### src/rtl/wb_sched.sv
// Writeback scheduler: muxes PC+4/ALU/load data onto the register-file write port,
// stalls the core across variable-latency loads and arbitrates a debug writer.
// Optional macro LOAD_TIMEOUT_EN adds a load wait limit (TIMEOUT_CYCLES) with o_ld_err.
module wb_sched #(
  parameter int DBG_MAX_WAIT   = 4,
  parameter int TIMEOUT_CYCLES = 16
) (
  input  logic        i_clk,
  input  logic        i_rst_n,
  input  logic        i_wb_en,
  input  logic [1:0]  i_wb_sel,
  input  logic [4:0]  i_rd_addr,
  input  logic [31:0] i_pc_four,
  input  logic [31:0] i_alu_data,
  output logic        o_mem_req,
  input  logic        i_mem_ack,
  input  logic [31:0] i_ld_data,
  output logic        o_stall,
  input  logic        i_dbg_req,
  input  logic [4:0]  i_dbg_addr,
  input  logic [31:0] i_dbg_data,
  output logic        o_dbg_gnt,
  output logic        o_rd_wren,
  output logic [4:0]  o_rd_addr,
  output logic [31:0] o_rd_data,
  output logic        o_ld_err
);

  // state   | meaning
  // IDLE    | core writes pass through; a load issues here
  // LD_WAIT | load outstanding, core stalled until ack (or timeout)
  typedef enum logic {IDLE, LD_WAIT} state_t;

  localparam int DW = (DBG_MAX_WAIT < 1) ? 1 : $clog2(DBG_MAX_WAIT + 1);
  localparam logic [DW-1:0] DBG_MAX = DW'(DBG_MAX_WAIT);

  state_t        state, state_nxt;
  logic [4:0]    ld_rd, ld_rd_nxt;
  logic [DW-1:0] dbg_cnt, dbg_cnt_nxt;
  logic          timeout;
  logic          forced;

  logic          wren_c, stall_c, req_c, gnt_c, err_c;
  logic [4:0]    addr_c;
  logic [31:0]   data_c;

`ifdef LOAD_TIMEOUT_EN
  localparam int TW = (TIMEOUT_CYCLES < 2) ? 1 : $clog2(TIMEOUT_CYCLES + 1);
  localparam logic [TW-1:0] TO_LAST = TW'(TIMEOUT_CYCLES - 1);

  logic [TW-1:0] to_cnt;

  // Counts completed LD_WAIT cycles; the cycle seeing TO_LAST is the last one allowed.
  always_ff @(posedge i_clk or negedge i_rst_n) begin
    if (!i_rst_n)
      to_cnt <= '0;
    else if (state == LD_WAIT && state_nxt == LD_WAIT)
      to_cnt <= to_cnt + 1'b1;
    else
      to_cnt <= '0;
  end

  assign timeout = (state == LD_WAIT) && (to_cnt == TO_LAST);
`else
  assign timeout = 1'b0;
`endif

  always_ff @(posedge i_clk or negedge i_rst_n) begin
    if (!i_rst_n) begin
      state   <= IDLE;
      ld_rd   <= '0;
      dbg_cnt <= '0;
    end else begin
      state   <= state_nxt;
      ld_rd   <= ld_rd_nxt;
      dbg_cnt <= dbg_cnt_nxt;
    end
  end

  always_comb begin
    state_nxt = state;
    ld_rd_nxt = ld_rd;
    wren_c    = 1'b0;
    addr_c    = '0;
    data_c    = '0;
    stall_c   = 1'b0;
    req_c     = 1'b0;
    gnt_c     = 1'b0;
    err_c     = 1'b0;
    forced    = (state == IDLE) && i_dbg_req && (dbg_cnt == DBG_MAX);

    case (state)
      IDLE: begin
        if (forced) begin
          // Starved debug writer takes the port; the core holds and retries.
          gnt_c   = 1'b1;
          wren_c  = 1'b1;
          addr_c  = i_dbg_addr;
          data_c  = i_dbg_data;
          stall_c = 1'b1;
        end else if (i_wb_en && i_wb_sel == 2'b10) begin
          req_c     = 1'b1;
          stall_c   = 1'b1;
          ld_rd_nxt = i_rd_addr;
          state_nxt = LD_WAIT;
        end else if (i_wb_en) begin
          wren_c = 1'b1;
          addr_c = i_rd_addr;
          case (i_wb_sel)
            2'b00:   data_c = i_pc_four;
            2'b01:   data_c = i_alu_data;
            default: data_c = '0;
          endcase
        end else if (i_dbg_req) begin
          gnt_c  = 1'b1;
          wren_c = 1'b1;
          addr_c = i_dbg_addr;
          data_c = i_dbg_data;
        end
      end
      LD_WAIT: begin
        if (i_mem_ack) begin
          wren_c    = 1'b1;
          addr_c    = ld_rd;
          data_c    = i_ld_data;
          state_nxt = IDLE;
        end else begin
          if (timeout) begin
            err_c     = 1'b1;
            state_nxt = IDLE;
          end else begin
            req_c   = 1'b1;
            stall_c = 1'b1;
          end
          if (i_dbg_req) begin
            gnt_c  = 1'b1;
            wren_c = 1'b1;
            addr_c = i_dbg_addr;
            data_c = i_dbg_data;
          end
        end
      end
      default: state_nxt = IDLE;
    endcase

    if (addr_c == 5'd0)
      wren_c = 1'b0;
  end

  always_comb begin
    dbg_cnt_nxt = dbg_cnt;
    if (!i_dbg_req || gnt_c)
      dbg_cnt_nxt = '0;
    else if (dbg_cnt != DBG_MAX)
      dbg_cnt_nxt = dbg_cnt + 1'b1;
  end

  // Outputs are combinational from inputs, so gate them directly with the reset pin.
  assign o_rd_wren = wren_c  & i_rst_n;
  assign o_rd_addr = addr_c  & {5{i_rst_n}};
  assign o_rd_data = data_c  & {32{i_rst_n}};
  assign o_stall   = stall_c & i_rst_n;
  assign o_mem_req = req_c   & i_rst_n;
  assign o_dbg_gnt = gnt_c   & i_rst_n;
  assign o_ld_err  = err_c   & i_rst_n;

endmodule

### config.mk
export PLATFORM = ihp-sg13g2
export DESIGN_NAME = wb_sched
export DESIGN_NICKNAME = d
export VERILOG_FILES = /design/src/rtl/wb_sched.sv
export SDC_FILE = /design/constraint.sdc
export NUM_CORES = 1
export LEC_CHECK = 0
export ABC_AREA = 1
export BUFFER_PORTS_ARGS = -buffer_cell sg13g2_buf_4
export CORE_AREA = 18 18 90 128
export DETAILED_ROUTE_END_ITERATION = 8
export DIE_AREA = 0 0 108 146
export PLACE_DENSITY = 0.88
export SYNTH_ARGS = -nofsm -noshare
export SYNTH_HDL_FRONTEND = slang
export SYNTH_SLANG_ARGS = --single-unit
### constraint.sdc
create_clock -name i_clk -period 2.02 [get_ports i_clk]
set_clock_uncertainty 0.2 [all_clocks]
set_input_delay 0.303 -clock i_clk [delete_from_list [all_inputs] [get_ports i_clk]]
set_output_delay 0.303 -clock i_clk [all_outputs]
set_load 0.05 [all_outputs]
* After elaboration in Yosys (flattened, before gate mapping)
Cells that the tools add are included.
Widths: inputs -> output; s select.
** Word-level totals
- Bits in registers :: 9
- Bits in latches :: 0
- Memory bits (writable) :: 0
- Bits in read-only memories :: 0
- Output and inout bits :: 42
- Logic and storage cells :: 58
- Memories kept :: 0
** Operators by class
- $add $sub $neg :: 1
- Multipliers :: 0
- Div/mod/pow operators :: 0
- Order comparisons :: 0
- Equal/unequal tests :: 4
- Shifts and indexed selects :: 0
- Muxes and demuxes :: 33
- Bitwise operators :: 8
- Reductions and logical operators :: 9
** Operators with widths (number)
- $mux 32 :: 5
- $pmux 32 s2 :: 2
- $and 32x32->32 :: 1
- $mux 5 :: 5
- $mux 1 :: 14
- $pmux 5 s2 :: 1
- $pmux 1 s2 :: 4
- $mux 3 :: 2
- $and 5x5->5 :: 1
- $logic_not 5->1 :: 1
- $and 1x1->1 :: 4
- $add 3x1->3 const B :: 1
- $eq 3x3->1 const B :: 1
- $logic_and 1x1->1 :: 3
- $ne 3x3->1 const B :: 1
- $reduce_and 3->1 :: 1
- $eq 2x1->1 const B :: 1
- $eq 2x2->1 const B :: 1
- $logic_not 2->1 :: 1
- $not 1->1 :: 2
- $reduce_bool 2->1 :: 1
- $logic_not 1->1 :: 1
- $logic_or 1x1->1 :: 1

* Longest topological paths before layout
Gate-level depths: netlist of the first run.
- Depth after elaboration :: 8
- Mapped depth :: 13
- Depth with buffers taken out :: 11

* Least setup slack after synthesis of the first run
OpenSTA, ideal clock, no wires.
- Kind :: input to output
- Start :: in i_dbg_req
- End :: out o_rd_data[10]
- Arrival :: 1376 ps
- Required time :: 1517 ps
- Slack :: 141 ps
- Stages on the path :: 9
- Buffers on the path :: 3
- Cells stage by stage :: inv_1 > nor2_2 > nand3_1 > buf_4 > nand2_2 > buf_8 > buf_4 > nand2_1 > a221oi_1
** On the way
- Word-level cells in the longest chain between the ends :: 6
- Elaborated cells on any way between the ends :: 9
** RTL lines
- from (decl) :: RTL line 19 : input logic i_dbg_req,
- $mux 32 :: RTL line 114, 135
- $mux 32 :: RTL line 106 : end else if (i_wb_en) begin
- $mux 32 :: RTL line 101 : end else if (i_wb_en && i_wb_sel == 2'b10) begin
- $mux 32 :: RTL line 94 : if (forced) begin
- $pmux 32 s2 * :: RTL line 92 : case (state)
- $and 32x32->32 * :: RTL line 161 : assign o_rd_data = data_c & {32{i_rst_n}};
- to (decl) :: RTL line 25 : output logic [31:0] o_rd_data,
Mark *: on every way between the ends. The rest lies on a longest branch, timed or not.

* Worst setup path in the final report of the first run
- Start :: in i_dbg_req
- End :: out o_rd_data[0]
The elaborated chain is that of the path after synthesis.

==> results of run 1 <==
## kinds of logic (layout without fill, tap and decap cells)
group	count (synthesis)	after routing	synth area share (%)
other	1	1	0.212
buffers and inverters	48	263	12.1
AO/OA/AOI/OAI	112	112	38.3
XOR/XNOR	1	1	0.423
flip-flops	9	9	12.9
multiplexers	1	1	0.529
AND/OR/NAND/NOR	156	156	35.6
## what timing repair did
action / CTS / global route
setup buffers: 3 / 0
pin swaps: 1 / 0
resized for setup: 0 / 6
setup endpoints to repair: 7 / 26
## power groups by stage
stage	clock network (uW)	registers (uW)	logic, uW
final	98.1	288	616
after CTS	99.4	287	611
after detailed placement	0	290	609
after floorplan	0	283	316
after global routing	109	290	655
after global placement	0	289	599
## per-stage QoR
stage	power, uW	utilization [%]	std cells
detailed placement	899	82.1	536
finish	1000	83.3	543
global placement	888	82.1	536
floorplan	599	-	328
CTS	997	83.1	543
global route	1050	83.3	543
## state kept, by name (all words and copies together), names as in the netlist
register / count
ld_rd: 5
state: 1
dbg_cnt: 3
## worst max-delay path: stages
cell	delay, ns
buf_4	0.06
inv_1	0.06
nor2_2	0.04
nand3_1	0.05
buf_1	0.10
nand2_2	0.13
buf_1	0.18
nor2_1	0.09
nor2_1	0.05
a221oi_1	0.17
buf_4	0.18
## routing by layer
layer	vias up	global-route usage, %	routed length (microns)
Metal5	-	0	0
Metal4	0	0.122	996
Metal3	181	16.4	5850
Metal2	1531	36.1	8100
Metal1	1642	-	-
## area by class of cell
type,instances,area (sq um),share of cell area (%)
Tie cell,1,7.26,0.115
Clock buffer,3,43.5,0.691
Inverter,12,65.3,1.04
Timing Repair Buffer,247,3160,50.2
Clock inverter,1,5.44,0.0864
Sequential cell,9,443,7.02
Multi-Input combinational cell,270,2580,40.9
## cells in the mapped netlist
cell	number	area share, %
a221oi_1	32	14
mux2_1	1	0.53
nand2b_1	1	0.26
buf_2	4	1.1
nand2_1	50	11
nor2_2	5	1.6
nor3_1	3	0.79
nand4_1	1	0.32
buf_8	4	2.8
tielo	1	0.21
and2_1	1	0.26
nand3_1	9	2.4
a22oi_1	69	22
nand2_2	6	1.9
o21ai_1	5	1.3
buf_4	2	0.85
inv_1	12	1.9
nor2b_2	3	1.1
a21oi_1	6	1.6
xor2_1	1	0.42
nor2_1	75	16
nor2b_1	2	0.53
dfrbpq_1	9	13
buf_1	26	5.5
## worst min-delay path by stage
stage	from	to	slack (ns)	cells after the start
floorplan	dbg_cnt[0]	dbg_cnt[0]	0.05	1
global placement	dbg_cnt[0]	dbg_cnt[0]	0.06	1
detailed placement	ld_rd[1]	ld_rd[1]	0.09	2
CTS	ld_rd[1]	ld_rd[1]	0.1	2
global route	i_rst_n	ld_rd[1]	0.12	1
finish	ld_rd[1]	ld_rd[1]	0.10	2
==> results.sh, run 1 <==
export IMPL_outcome="complete, no violations"
export IMPL_first_pass_iters=7
export IMPL_core_area_sq_um=7570
export IMPL_initial_core_util_pct=45.3
export IMPL_cts_tree="done"
export IMPL_vias=3354
export IMPL_drv_slew=0
export IMPL_synthCells=328
export IMPL_r2r_setup_slack_ns=0.61
export IMPL_grt_pass1_vias=3053
export IMPL_p_int_uw=623
export IMPL_hold_viol_final=0
export IMPL_setup_violations=0
export IMPL_crit_required_ns=1.52
export IMPL_ys_warn_count=1
export IMPL_cts_hold_buf=0
export IMPL_worstSetupEndpointType="primary output"
export IMPL_antenna_found_initial=0
export IMPL_syn_nets=473
export IMPL_numPortBuffers=185
export IMPL_fmax_mhz=520
export IMPL_fin_nets=689
export IMPL_final_cell_mix="buf_4, nor2_1, a22oi_1"
export IMPL_cts_inserted_buffers=3
export IMPL_antenna_cells=0
export IMPL_power_switching_uw=379
export IMPL_tap_cell_count=0
export IMPL_routedWlPerCell_microns=27.5
export IMPL_rows=28
export IMPL_design_area_sq_um=6300
export IMPL_drc=0
export IMPL_synthesis_area_sq_um=3430
export IMPL_syn_area_per_cell_sq_um=10.5
export IMPL_rsz0062_at_grt="false"
export IMPL_ys_types=24
export IMPL_min_path_type="register to register"
export IMPL_reg2reg_depth=7
export IMPL_tns_ns=0
export IMPL_drv_fanout=0
export IMPL_p_comb_share_pct=61.5
export IMPL_placed_cell_area_sq_um=6220
export IMPL_globalplace_congestion=0.629
export IMPL_finalWorstSetupSlack_ns=0.0966
export IMPL_die_h_microns=146
export IMPL_seqPwrFrac_pct=28.7
export IMPL_cts_clk_slew_worst_paths_ns=0.04
export IMPL_grt_max_degree=9
export IMPL_track_usage_pct=12.4
export IMPL_crit_path_start="i_dbg_req"
export IMPL_holdWs_ns=0.101
export IMPL_vdd_ir_drop_worst_uv=2330
export IMPL_r2r_start="dbg_cnt[0]"
export IMPL_drt_initial_drc_count=235
export IMPL_switching_share_pct=37.8
export IMPL_clock_sinks=9
export IMPL_antenna_left=0
export IMPL_drive_gt1_share_pct=39.0
export IMPL_clk_path_buf_depth=2
export IMPL_grt_pass1_wl_microns=22000
export IMPL_avgViaCountPerCell=6.18
export IMPL_period_share_pct=95.2
export IMPL_critPathKind="input pin to primary output"
export IMPL_dp_hpwl_microns=13400
export IMPL_htreeDepth=1
export IMPL_yosysSeqAreaShare_pct=12.9
export IMPL_crit_arrival_ns=1.42
export IMPL_overflow=0
export IMPL_max_slew_margin_rel_pct=91.8
export IMPL_p_per_area_nw_per_um2=159
export IMPL_dp_slack_ns=0.0743
export IMPL_clkPwrFrac_pct=9.8
export IMPL_tightest_slew_ns=0.206
export IMPL_path_max_fanout=8
export IMPL_finalCriticalPeriod_ns=1.92
export IMPL_die_x_microns=108
export IMPL_worstSetupEndpoint="o_rd_data[0]"
export IMPL_area_growth_pct=83.7
export IMPL_leakagePower_uw=0.142
export IMPL_io_pins=187
export IMPL_final_common_cell="buf_4"
export IMPL_startpoint_type="input pin"
export IMPL_cts_root_buf="buf_4"
export IMPL_ys_ff_latch=9
export IMPL_r2r_end="ld_rd[3]"
export IMPL_filler_cell_count=330
export IMPL_finalWirelength_microns=14900
export IMPL_die_area_sq_um=15800
export IMPL_clk_latency_ns=0.17
export IMPL_max_cap_viol_count=0
(Power assumes the default switching activity.)
==> run 2: changes to the inputs <==
--- a/config.mk
+++ b/config.mk
@@ -7,10 +7,12 @@
 export LEC_CHECK = 0
 export ABC_AREA = 1
 export BUFFER_PORTS_ARGS = -buffer_cell sg13g2_buf_4
-export CORE_AREA = 18 18 90 128
+export CORE_AREA = 18 18 97 139
 export DETAILED_ROUTE_END_ITERATION = 8
-export DIE_AREA = 0 0 108 146
-export PLACE_DENSITY = 0.88
+export DIE_AREA = 0 0 115 157
+export HOLD_SLACK_MARGIN = 0.15
+export MAX_ROUTING_LAYER = Metal4
+export PLACE_DENSITY = 0.77
 export SYNTH_ARGS = -nofsm -noshare
 export SYNTH_HDL_FRONTEND = slang
 export SYNTH_SLANG_ARGS = --single-unit
==> constraint.sdc (replaced) <==
create_clock -name i_clk -period 1.6 [get_ports i_clk]
set_clock_uncertainty 0.2 [all_clocks]
set_input_delay 0.24 -clock i_clk [delete_from_list [all_inputs] [get_ports i_clk]]
set_output_delay 0.24 -clock i_clk [all_outputs]
set_load 0.05 [all_outputs]
==> run 2 against run 1 <==
The flow now finishes with violations (negative setup slack). Global-route usage rose by 3.9 points. Largest cell class unchanged. Register-to-register slack worse by 0.56 ns. First-iteration DRC count grew 6.0%. Critical path type is now register to primary output. Clock-buffer cell count did not move. Highest routed layer unchanged. Critical endpoint is now o_rd_wren. Cell area rose by 19%. Clock power up 30%.
==> results.sh, run 2 (synthesis gave the netlist of run 1 again) <==
export IMPL_outcome="finished with violations"
export IMPL_violations="negative setup slack"
export IMPL_routedWlPerCell_microns=29.6
export IMPL_hold_viol_final=0
export IMPL_hp_start="dbg_cnt[0]"
export IMPL_regMostFlops="ld_rd"
export IMPL_die_h_microns=157
export IMPL_startpoint_type="register"
export IMPL_final_common_cell="buf_4"
export IMPL_antenna_left=0
export IMPL_cts_clk_slew_worst_paths_ns=0.04
export IMPL_fmax_mhz=559
export IMPL_layout_cells_non_filler=589
export IMPL_antenna_found_initial=0
export IMPL_track_usage_pct=16.4
export IMPL_grt_max_degree=9
export IMPL_crit_arrival_ns=1.35
export IMPL_avgViaCountPerCell=6.09
export IMPL_filler_cell_count=378
export IMPL_vias=3589
export IMPL_setup_violations=38
export IMPL_r2r_start="dbg_cnt[1]"
export IMPL_top_regs="ld_rd (5), dbg_cnt (3), state (1)"
export IMPL_finalCriticalPeriod_ns=1.79
export IMPL_overflow=0
export IMPL_holdWs_ns=0.153
export IMPL_power_switching_uw=546
export IMPL_critPathKind="register to primary output"
export IMPL_clock_sinks=9
export IMPL_core_area_sq_um=9220
export IMPL_cts_inserted_buffers=3
export IMPL_drt_initial_drc_count=249
export IMPL_max_cap_viol_count=0
export IMPL_fin_nets=735
export IMPL_dp_hpwl_microns=13900
export IMPL_tap_cell_count=0
export IMPL_p_int_uw=923
export IMPL_die_area_sq_um=18100
export IMPL_vdd_ir_drop_worst_uv=2480
export IMPL_htreeDepth=1
export IMPL_numPortBuffers=185
export IMPL_drv_slew=0
export IMPL_first_pass_iters=5
export IMPL_initial_core_util_pct=37.2
export IMPL_path_max_fanout=8
export IMPL_drv_fanout=0
export IMPL_switching_share_pct=37.2
export IMPL_finalWorstSetupSlack_ns=-0.189
export IMPL_area_growth_pct=118
export IMPL_globalplace_congestion=0.671
export IMPL_max_slew_margin_rel_pct=87.3
export IMPL_clk_path_buf_depth=2
export IMPL_worstSetupEndpointType="primary output"
export IMPL_rsz0062_at_grt="true"
export IMPL_drive_gt1_share_pct=53.0
export IMPL_dp_cells=559
export IMPL_seqPwrFrac_pct=24.6
export IMPL_antenna_cells=0
export IMPL_tns_ns=-2.57
export IMPL_finalWirelength_microns=17400
export IMPL_period_share_pct=112
export IMPL_clkPwrFrac_pct=8.7
export IMPL_final_cell_mix="buf_4, a22oi_1, buf_1"
export IMPL_grt_pass1_vias=3354
export IMPL_p_comb_share_pct=66.7
export IMPL_leakagePower_uw=0.203
export IMPL_io_pins=187
export IMPL_crit_path_start="state"
export IMPL_cts_root_buf="buf_4"
export IMPL_grt_pass1_wl_microns=23800
export IMPL_largest_reg_flops=5
export IMPL_cts_tree="done"
export IMPL_die_x_microns=115
export IMPL_p_per_area_nw_per_um2=197
export IMPL_tightest_slew_ns=0.318
export IMPL_rows=31
export IMPL_clk_latency_ns=0.17
export IMPL_drc=0
export IMPL_crit_required_ns=1.16
export IMPL_min_path_type="register to register"
## run 2: changes by cell type in the layout (fill, tap and decap cells not counted), moves of 2 or more
cell	before	now
a21oi_1	6	4
a21oi_2	0	2
buf_1	55	49
buf_16	0	3
buf_2	6	23
buf_4	188	185
buf_8	1	25
dfrbpq_1	8	5
dfrbpq_2	1	4
dlygate4sd3_1	0	11
nand2_1	50	32
nand2_2	6	24
nor2_1	73	39
nor2_2	7	41
## run 2: routing by layer
metal	share of wire, %	routed length (microns)	GRT usage, %	up-vias
Metal5	0	0	-	-
Metal4	10	1770	0.672	0
Metal3	35	6130	14.9	217
Metal2	55	9530	33.9	1641
Metal1	-	-	-	1731
## run 2: worst max-delay path: stages, from the launching register on
cell and delay [ns]:
dfrbpq_2 0.20, buf_2 0.13, inv_1 0.16, a221oi_1 0.26
nor2_2 0.12, nor2_2 0.06, nor2b_2 0.12, nor2b_2 0.05
buf_8 0.09
## run 2: path summary, 6_finish.rpt
check / end / slack [ns] / depth (start not counted)
worst max-delay path: o_rd_wren / -0.19 / 8
worst min-delay path: dbg_cnt[0] / 0.15 / 2
worst max register to register: ld_rd[4] / 0.05 / 10
worst min register to register: dbg_cnt[0] / 0.15 / 2
max in group asynchronous: state / 0.66 / 2
min in group asynchronous: dbg_cnt[1] / 0.28 / 2
## run 2: power groups by stage
stage | registers (uW) | logic [uW] | clock network, uW
floorplan | 358 | 417 | 0
global placement | 361 | 833 | 0
detailed placement | 361 | 847 | 0
CTS | 357 | 921 | 126
global route | 363 | 1040 | 136
finish | 361 | 981 | 128
## run 2: repair_timing
action                                 in CTS  in global routing
setup endpoints to repair                  40                 40
resized for setup                          33                 34
hold buffers                               11                  0
pin swaps                                  33                 16
endpoints found under the hold margin       9                  0
setup buffers                               7                  8
## run 2: area by class of cell
type / instances / area (sq um) / share of cell area (%)
timing repair buffer: 293 / 4110 / 55.0
multi-input combinational: 270 / 2780 / 37.2
sequential: 9 / 448 / 5.99
inverter: 12 / 78.0 / 1.04
clock buffer: 3 / 43.5 / 0.582
tie: 1 / 7.26 / 0.0971
clock inverter: 1 / 5.44 / 0.0728
## run 2: stage by stage
step / total power [uW] / worst slack [ns] / utilization, % / instance area [sq um]
after detailed placement: 1210 / -0.0868 / 73.8 / 6810
after global placement: 1190 / -0.0339 / 73.8 / 6810
final: 1470 / -0.189 / 81.1 / 7480
after global routing: 1540 / -0.268 / 81.1 / 7480
after floorplan: 774 / -0.118 / - / 3590
after CTS: 1400 / -0.104 / 78.7 / 7260
==> run 3: changes to the inputs <==
==> config.mk (replaced) <==
export PLATFORM = ihp-sg13g2
export DESIGN_NAME = wb_sched
export DESIGN_NICKNAME = d
export VERILOG_FILES = /design/src/rtl/wb_sched.sv
export SDC_FILE = /design/constraint.sdc
export NUM_CORES = 1
export LEC_CHECK = 0
export CORE_AREA = 18 18 86 122
export DETAILED_ROUTE_END_ITERATION = 8
export DIE_AREA = 0 0 104 140
export DONT_BUFFER_PORTS = 1
export HOLD_SLACK_MARGIN = 0.1
export MAX_ROUTING_LAYER = Metal4
export PLACE_DENSITY = 0.65
export SYNTH_ARGS = -nofsm -noshare
export SYNTH_HDL_FRONTEND = slang
export SYNTH_SLANG_ARGS = --single-unit
==> run 3 against run 2 <==
The flow still finishes with violations (negative setup slack). Register-to-register slack improved by 0.32 ns. Clock-buffer cell count did not move. Critical path depth rose by 1. Maximum frequency rose by 8.0%. Critical endpoint is now o_rd_data[6]. Setup slack improved by 0.13 ns. Sequential power rose by 1%. Sequential cell count did not move. Highest routed layer unchanged. Wire length fell by 29%. Power fell by 20%. Non-clock buffer count fell by 187.
==> results.sh, run 3 <==
export IMPL_synth_simple_area_share_pct=19.9
export IMPL_final_cell_mix="a221oi_1, buf_8, mux2_1"
export IMPL_synth_top_cells_by_area="a221oi_1, mux2_1, dfrbpq_1"
export IMPL_synthCells=241
export IMPL_synth_comb_area_leader="compound AO/OA/AOI/OAI gates"
export IMPL_core_area_sq_um=6910
export IMPL_vdd_ir_drop_worst_uv=4640
export IMPL_initial_core_util_pct=47.5
export IMPL_antenna_left=0
export IMPL_clk_latency_ns=0.17
export IMPL_synth_mux_area_share_pct=20.5
export IMPL_dp_cells=294
export IMPL_power_switching_uw=421
export IMPL_cts_tree="done"
export IMPL_critPathMaxStageDelay_ns=0.20
export IMPL_avgViaCountPerCell=7.46
export IMPL_rsz0062_at_grt="true"
export IMPL_antenna_cells=0
export IMPL_dp_slack_ns=0.0444
export IMPL_drv_slew=0
export IMPL_yosys_area_top_type="a221oi_1"
export IMPL_crit_slowest_cell="dfrbpq_2"
export IMPL_yosysMostFrequentCell="a221oi_1"
export IMPL_critPathBufInv=4
export IMPL_top_regs="ld_rd (5), dbg_cnt (3), state (1)"
export IMPL_ys_ff_latch=9
export IMPL_finalWirelength_microns=12400
export IMPL_setup_violations=32
export IMPL_drv_fanout=0
export IMPL_period_share_pct=104
export IMPL_p_int_uw=754
export IMPL_syn_area_per_cell_sq_um=13.6
export IMPL_netlist_top_cells_count="a221oi_1, mux2_1, nor3_1, buf_1, dfrbpq_1"
export IMPL_reg2reg_depth=6
export IMPL_p_comb_share_pct=58.6
export IMPL_drive_gt1_share_pct=41.1
export IMPL_track_usage_pct=15.4
export IMPL_leakagePower_uw=0.173
export IMPL_synth_xor_area_share_pct=0.443
export IMPL_tap_cell_count=0
export IMPL_cts_root_buf="buf_4"
export IMPL_finalCriticalPeriod_ns=1.66
export IMPL_cts_inserted_buffers=3
export IMPL_die_area_sq_um=14600
export IMPL_yosysSeqAreaShare_pct=13.4
export IMPL_finalWorstSetupSlack_ns=-0.0560
export IMPL_switching_share_pct=35.8
export IMPL_worstSetupEndpointType="primary output"
export IMPL_die_x_microns=104
export IMPL_grt_max_degree=39
export IMPL_routedWlPerCell_microns=38.7
export IMPL_holdPathStages=1
export IMPL_clock_sinks=9
export IMPL_area_growth_pct=54.7
export IMPL_synth_ff_type="dfrbpq_1"
export IMPL_crit_required_ns=1.16
export IMPL_regMostFlops="ld_rd"
export IMPL_final_common_cell="a221oi_1"
export IMPL_critPathKind="register to primary output"
export IMPL_total_power_uw=1170
export IMPL_dp_hpwl_microns=10100
export IMPL_rows=27
export IMPL_grt_pass1_wl_microns=17900
export IMPL_ys_types=30
export IMPL_cp_cell_sequence="nor2_2, nand3_1, a21oi_2, buf_2, buf_8, buf_16, a221oi_1, nor3_2, buf_8"
export IMPL_antenna_found_initial=0
export IMPL_outcome="finished with violations"
export IMPL_io_pins=187
export IMPL_violations="negative setup slack"
export IMPL_placed_cell_area_sq_um=4550
export IMPL_min_path_type="register to register"
export IMPL_path_delay_family="buffers and inverters"
export IMPL_drt_initial_drc_count=172
export IMPL_grt_pass1_vias=2350
export IMPL_overflow=0
export IMPL_worst_path_most_repeated_cell="buf_8"
export IMPL_first_pass_iters=4
export IMPL_layout_cells_non_filler=321
export IMPL_fmax_mhz=604
export IMPL_seqPwrFrac_pct=31.0
export IMPL_fin_nets=467
export IMPL_vias=2394
export IMPL_clkPwrFrac_pct=10.4
export IMPL_die_h_microns=140
export IMPL_drc=0
export IMPL_design_area_sq_um=5070
export IMPL_cts_clk_slew_worst_paths_ns=0.04
export IMPL_yosysTopAreaCellShare_pct=28.8
export IMPL_startpoint_type="register"
export IMPL_largest_reg_flops=5
export IMPL_htreeDepth=1
export IMPL_p_per_area_nw_per_um2=232
export IMPL_max_slew_margin_rel_pct=90.0
export IMPL_crit_arrival_ns=1.22
export IMPL_globalplace_congestion=0.775
export IMPL_path_depth=9
export IMPL_max_cap_viol_count=0
export IMPL_syn_nets=386
export IMPL_hold_viol_final=0
export IMPL_ys_warn_count=1
export IMPL_synthesis_area_sq_um=3280
export IMPL_clk_path_buf_depth=2
export IMPL_path_max_fanout=6
export IMPL_synth_compound_area_share_pct=35.7
export IMPL_numPortBuffers=0
export IMPL_fin_util_pct=73.4
export IMPL_tightest_slew_ns=0.252
run 3: changes by cell type in the layout (fill, tap and decap cells not counted), sizes merged, moves of 5 or more:
| cell | change |
|---|---|
| a22oi | -63 |
| nand3 | -7 |
| mux2 | +36 |
| inv | -7 |
| nor3 | +34 |
| a221oi | +33 |
| buf | -184 |
| nor2 | -75 |
| nand2b | +5 |
| nand2 | -48 |
run 3: cells by family (layout without fill, tap and decap cells):
family,after synthesis,after routing
other,1,1
AO/OA/AOI/OAI,87,87
buffers and inverters,35,115
flip-flops,9,9
AND/OR/NAND/NOR,71,71
multiplexers,37,37
XOR/XNOR,1,1
run 3: worst paths after layout:
| check | end | from | slack [ns] |
|---|---|---|---|
| max | o_rd_data[6] | dbg_cnt[1] | -0.06 |
| min | ld_rd[0] | ld_rd[0] | 0.12 |
| max reg2reg | ld_rd[2] | dbg_cnt[2] | 0.37 |
| min reg2reg | ld_rd[0] | ld_rd[0] | 0.12 |
| max in group asynchronous | ld_rd[3] | i_rst_n | 0.54 |
| min in group asynchronous | ld_rd[4] | i_rst_n | 0.36 |
run 3: final cells by class:
type	count	area, sq um
Clock buffer	3	43.5
Fill cell	301	1840
Inverter	5	30.8
Clock inverter	1	5.44
Multi-Input combinational cell	196	2790
Tie cell	1	7.26
Timing Repair Buffer	106	1750
Sequential cell	9	448
run 3: repair_timing:
action                     4_1_cts  5_1_grt
pin swaps                       20       39
hold buffers                     8        0
gates cloned                     0        0
resized for setup               18       23
setup buffers                   11        6
setup endpoints to repair       37       38
hold endpoints to repair        18        0
run 3: power groups by stage:
stage | logic (uW) | clock network [uW] | registers (uW)
detailed placement | 623 | 0 | 368
floorplan | 410 | 0 | 361
finish | 688 | 122 | 365
global placement | 616 | 0 | 368
CTS | 660 | 125 | 364
global route | 722 | 136 | 367
run 3: layer usage:
metal / routed length (microns) / up-vias / global-route usage, %
Metal5: 0 / - / -
Metal4: 631 / 0 / 0
Metal3: 5240 / 112 / 15.5
Metal2: 6560 / 1116 / 30.8
Metal1: - / 1166 / -
run 3: per-stage QoR:
step / setup TNS, ns / hold WS, ns
2_1_floorplan: -0.259 / 0.0923
3_3_place_gp: 0 / 0.108
3_5_place_dp: 0 / 0.109
4_1_cts: -1.27 / 0.110
5_1_grt: -3.46 / 0.119
6_report: -0.640 / 0.117
